==> config.mk <==
export PLATFORM = ihp-sg13g2
export DESIGN_NAME = button_conditioner_flat
export DESIGN_NICKNAME = d
export VERILOG_FILES = /design/src/rtl/button_conditioner_if.sv /design/src/rtl/button_conditioner.sv /design/src/flat_wrapper.sv
export SDC_FILE = /design/constraint.sdc
export NUM_CORES = 1
export LEC_CHECK = 0
export BUFFER_PORTS_ARGS = -buffer_cell sg13g2_buf_2
export CORE_UTILIZATION = 59
export CTS_CLUSTER_DIAMETER = 200
export DETAILED_ROUTE_END_ITERATION = 10
export PLACE_DENSITY = 0.79
export SLEW_MARGIN = 20
export SYNTH_ARGS = -nofsm -noshare
export SYNTH_HDL_FRONTEND = slang
export SYNTH_SLANG_ARGS = --single-unit
==> constraint.sdc <==
create_clock -name clk -period 1.65 [get_ports clk]
set_input_delay 0.33 -clock clk [delete_from_list [all_inputs] [get_ports clk]]
set_output_delay 0.33 -clock clk [all_outputs]
set_load 0.02 [all_outputs]
==> src/rtl/button_conditioner_if.sv <==
// Button conditioner bus: raw button levels in, debounced levels and press pulses out.
`timescale 1ns/1ps
interface button_conditioner_if #(
   parameter int unsigned N_BOTON = 3
);
   logic [N_BOTON-1:0] i_btn;
   logic [N_BOTON-1:0] o_level;
   logic [N_BOTON-1:0] o_pulse;

   modport master (output i_btn, input o_level, input o_pulse);
   modport slave  (input i_btn, output o_level, output o_pulse);
endinterface

==> src/rtl/button_conditioner.sv <==
// Per-button 2-flop synchronizer, counter debouncer and rising-edge press pulse.
// Channels are fully independent; each physical press yields one single-cycle pulse.
`timescale 1ns/1ps
module button_conditioner #(
   parameter int unsigned N_BOTON         = 3,
   parameter int unsigned DEBOUNCE_CYCLES = 1000000,
   parameter int unsigned NB_COUNTER      = $clog2(DEBOUNCE_CYCLES) + 1
) (
   input  logic                 clk,
   input  logic                 i_rst_n,
   button_conditioner_if.slave  bus
);

   localparam logic [NB_COUNTER-1:0] CNT_LAST = NB_COUNTER'(DEBOUNCE_CYCLES - 1);

   logic [N_BOTON-1:0]    sync1_q;
   logic [N_BOTON-1:0]    sync2_q;
   logic [N_BOTON-1:0]    stable_q;
   logic [N_BOTON-1:0]    stable_d;
   logic [N_BOTON-1:0]    pulse_q;
   logic [N_BOTON-1:0]    pulse_d;
   logic [NB_COUNTER-1:0] cnt_q [N_BOTON];
   logic [NB_COUNTER-1:0] cnt_d [N_BOTON];

   // Debounce next state: any return to the stable value discards the partial count
   always_comb begin
      stable_d = stable_q;
      pulse_d  = '0;
      cnt_d    = cnt_q;
      for (int unsigned i = 0; i < N_BOTON; i++) begin
         if (sync2_q[i] == stable_q[i]) begin
            cnt_d[i] = '0;
         end else if (cnt_q[i] == CNT_LAST) begin
            stable_d[i] = sync2_q[i];
            pulse_d[i]  = sync2_q[i];
            cnt_d[i]    = '0;
         end else begin
            cnt_d[i] = cnt_q[i] + NB_COUNTER'(1);
         end
      end
   end

   // State registers
   always_ff @(posedge clk or negedge i_rst_n) begin
      if (!i_rst_n) begin
         sync1_q  <= '0;
         sync2_q  <= '0;
         stable_q <= '0;
         pulse_q  <= '0;
         for (int unsigned i = 0; i < N_BOTON; i++) begin
            cnt_q[i] <= '0;
         end
      end else begin
         sync1_q  <= bus.i_btn;
         sync2_q  <= sync1_q;
         stable_q <= stable_d;
         pulse_q  <= pulse_d;
         for (int unsigned i = 0; i < N_BOTON; i++) begin
            cnt_q[i] <= cnt_d[i];
         end
      end
   end

   assign bus.o_level = stable_q;
   assign bus.o_pulse = pulse_q;

endmodule
==> src/flat_wrapper.sv <==
// flat-port wrapper written by rule: the top's interface ports become plain ports
module button_conditioner_flat 
#(
   parameter int unsigned N_BOTON         = 3,
   parameter int unsigned DEBOUNCE_CYCLES = 1000000,
   parameter int unsigned NB_COUNTER      = $clog2(DEBOUNCE_CYCLES) + 1
)
  (clk, i_rst_n, bus_i_btn, bus_o_level, bus_o_pulse);
  button_conditioner_if #(.N_BOTON(N_BOTON)) bus_i ();
  input  logic clk;
  input  logic i_rst_n;
  input wire logic [$bits(bus_i.i_btn)-1:0] bus_i_btn;
  output wire logic [$bits(bus_i.o_level)-1:0] bus_o_level;
  output wire logic [$bits(bus_i.o_pulse)-1:0] bus_o_pulse;
  assign bus_i.i_btn = bus_i_btn;
  assign bus_o_level = bus_i.o_level;
  assign bus_o_pulse = bus_i.o_pulse;
  button_conditioner #(.N_BOTON(N_BOTON), .DEBOUNCE_CYCLES(DEBOUNCE_CYCLES), .NB_COUNTER(NB_COUNTER)) u_core (.clk(clk), .i_rst_n(i_rst_n), .bus(bus_i));
endmodule
==> run_results.csv <==
group,metric,value,unit
floorplanning,coreArea,0.0108,mm2
global_route,top_usage_layer,"Metal2",
placement,io_buffers,10,
clock_tree,clkSinkCount,75,
power,power_density,521,mW/mm2
floorplanning,die_y,141,um
sta,fmax,708,MHz
critical_path,worstSetupPathType,"reg2reg",
global_route,grt_pass1_wl,16100,um
critical_path,worstReg2RegEnd,"u_core.cnt_q[60]",
final_layout,stdcell_count,404,
placement,gp_congestion,0.457,
routing,drcViolationCount,0,
sta,fin_crit,1410,ps
clock_tree,cts-root-buf,"buf_4",
yosys,synthDistinctLibCells,25,
hold_path,worst_hold_path_type,"in2reg",
hold_path,hp-start,"bus_i_btn[0]",
floorplanning,dieArea,0.0200,mm2
critical_path,crit_required,1830,ps
global_route,grtUsagemetal4,0.0933,%
clock_tree,clk_pin_slew_worst_paths,30,ps
placement,post-dp-hpwl,7030,um
critical_path,reg2reg_depth,4,
power,ir_drop,4340,uV
yosys,ys.flop_type,"dfrbpq_1",
clock_tree,cts_buffers,17,
routing,via_count,2711,
critical_path,crit-reg2reg-launch,"u_core.cnt_q[42]",
routing,first_iter_violations,249,
global_route,grtUsagemetal3,10.9,%
floorplanning,initial_core_util,61.8,%
sta,finalCritPeriodShare,85.6,%
sta,grt_setup_unrepaired,"false",
routing,ant_nets,0,
yosys,yosysSeqAreaShare,55.2,%
routing,viasPerCell,6.71,
sta,hold_violations,0,
routing,drt-total-wl,9510,um
clock_tree,htreeDepth,4,
yosys,synthCells,360,
critical_path,cp-start-kind,"flop",
clock_tree,cts_setup_buffers,0,
sta,slew_headroom,85.6,%
clock_tree,cts_hold_buf,0,
global_route,grt_pass1_vias,2791,
clock_tree,post_cts_resized,0,
final_layout,fillCellCount,498,
floorplanning,n_tap_cell,0,
sta,drv_fanout,1,
routing,routedWlPerCell,23.5,um
critical_path,cp_max_fo,6,
clock_tree,clk_latency,340,ps
clock_tree,cts_tree,"built",
final_layout,fin_nets,406,
critical_path,cp.arrival,1600,ps
sta,fin_skew,4.06,ps
global_route,global_route.usage.metal2,18.2,%
global_route,grt_max_degree,17,
power,p_leak,0.260,uW
run,drv_cap,0,
yosys,yosysWarnings,1,
final_layout,antenna_cells,0,
sta,setup_viol_count_final,0,
yosys,syn-num-nets,365,
hold_path,min_to,"u_core.sync1_q[0]",
final_layout,areaGrowthSynthToFinish,8.72,%
final_layout,drive_gt1_share,8.42,%
placement,dp_cells,382,
floorplanning,row_count,27,
yosys,avgSynthCellArea,18.5,um2
clock_tree,clk_path_buf_depth,2,
critical_path,rrSetupSlack,240,ps
yosys,syn_area,0.00666,mm2
outcome,outcome,"finished with violations",
floorplanning,die_x,141,um
global_route,overflow,0,
hold_path,min_path_cells,1,
outcome,violations,"fanout limit",
sta,setup_tns,0,ps
routing,dr.pass1.iters,4,
power,power,3780,uW
sta,slew_violations,0,
global_route,track_usage,7.09,%
sta,worst_pin_slew,361,ps
global_route,antenna_found_initial,0,
floorplanning,pin_count,11,
critical_path,cp-end-kind,"flop",
yosys,ys_seq_elements,75,
critical path, cell delays in order (launching register included):
cell and delay (ps):
dfrbpq_1 240, nand4_1 250, nor4_2 390, mux2_1 240
nor4_1 150
where the power goes:
part | total, uW | switching [uW] | internal (uW)
clock | 1210 | 470 | 740
sequential | 2500 | 17.2 | 2480
combinational | 68.6 | 46.2 | 22.3
placed cells by master (no fill, tap or decap), types with 3 or more instances in the layout:
| master | Yosys | final |
|---|---|---|
| a21oi_1 | 13 | 13 |
| a221oi_1 | 4 | 4 |
| and2_1 | 5 | 5 |
| and3_1 | 8 | 8 |
| and4_1 | 6 | 6 |
| buf_1 | 12 | 24 |
| buf_2 | 0 | 13 |
| buf_8 | 0 | 16 |
| dfrbpq_1 | 75 | 75 |
| inv_1 | 9 | 14 |
| mux2_1 | 8 | 8 |
| nand2_1 | 17 | 17 |
| nand2b_1 | 3 | 3 |
| nand3_1 | 11 | 11 |
| nand4_1 | 22 | 22 |
| nor2_1 | 42 | 42 |
| nor2b_1 | 12 | 12 |
| nor3_1 | 14 | 14 |
| nor4_1 | 15 | 15 |
| nor4_2 | 4 | 4 |
| o21ai_1 | 19 | 19 |
| or3_1 | 16 | 16 |
| xnor2_1 | 20 | 20 |
| xor2_1 | 18 | 18 |
cell families after synthesis:
family | Yosys count | share of synthesized area (%)
AOI/OAI and AO/OA | 36 | 5.23
xor gates and xnor gates | 38 | 8.28
buffers and inverters | 24 | 2.70
DFF | 75 | 55.2
muxes | 8 | 2.18
and+or+nand+nor | 179 | 26.5
routing by layer:
metal	wire length (um)	part of all wire, %
Metal2	5220	55
Metal3	4050	43
Metal4	238	2.5
Metal5	0	0
area by class of cell:
type / count / area [um2] / area share (%)
Clock buffer: 17 / 392 / 5.41
Clock inverter: 5 / 27.2 / 0.376
Sequential cell: 75 / 3670 / 50.7
Multi-Input combinational cell: 261 / 2810 / 38.8
Inverter: 9 / 49.0 / 0.677
Timing Repair Buffer: 37 / 292 / 4.03
how the worst max path moves through the flow:
| stage | startpoint | end | cells past startpoint |
|---|---|---|---|
| after floorplan | u_core.cnt_q[21] | u_core.bus.o_level[1] | 5 |
| after global placement | u_core.cnt_q[42] | u_core.bus.o_level[0] | 4 |
| after global routing | u_core.cnt_q[46] | u_core.cnt_q[60] | 4 |
| final | u_core.cnt_q[42] | u_core.cnt_q[60] | 4 |
| after detailed placement | u_core.cnt_q[21] | u_core.bus.o_level[1] | 4 |
| after CTS | u_core.cnt_q[43] | u_core.cnt_q[62] | 4 |
registers in the layout, summed over array words and instances, names as in the netlist:
| name | flops |
|---|---|
| u_core.bus.o_level | 3 |
| u_core.sync1_q | 3 |
| u_core.bus.o_pulse | 3 |
| u_core.sync2_q | 3 |
| u_core.cnt_q | 63 |
through the flow:
| step | instance area (um2) | setup slack [ps] | utilization, % | hold WS (ps) |
|---|---|---|---|---|
| 3_3_place_gp | 6820 | 339 | 63.3 | 184 |
| 2_1_floorplan | 6660 | 425 | - | 184 |
| 5_1_grt | 7240 | 64.2 | 67.2 | 47.5 |
| 4_1_cts | 7240 | 245 | 67.2 | 72.6 |
| 3_5_place_dp | 6820 | 277 | 63.3 | 184 |
| 6_report | 7240 | 238 | 67.2 | 81.4 |
synth_stat cells (all sizes together) (4+ instances only):
cell type,n,area [um2]
a221oi,4,58.1
nand2,17,123
nand4,22,240
inv,9,49.0
o21ai,19,172
mux2,8,145
a21oi,13,118
and2,5,45.4
nor4,19,250
or3,16,203
nand3,11,99.8
buf,15,131
and3,8,102
nor2b,12,109
and4,6,87.1
nor3,14,127
nor2,42,305
xor2,18,261
xnor2,20,290
dfrbpq,75,3670
No activity file was read; power rests on OpenSTA's default activity.
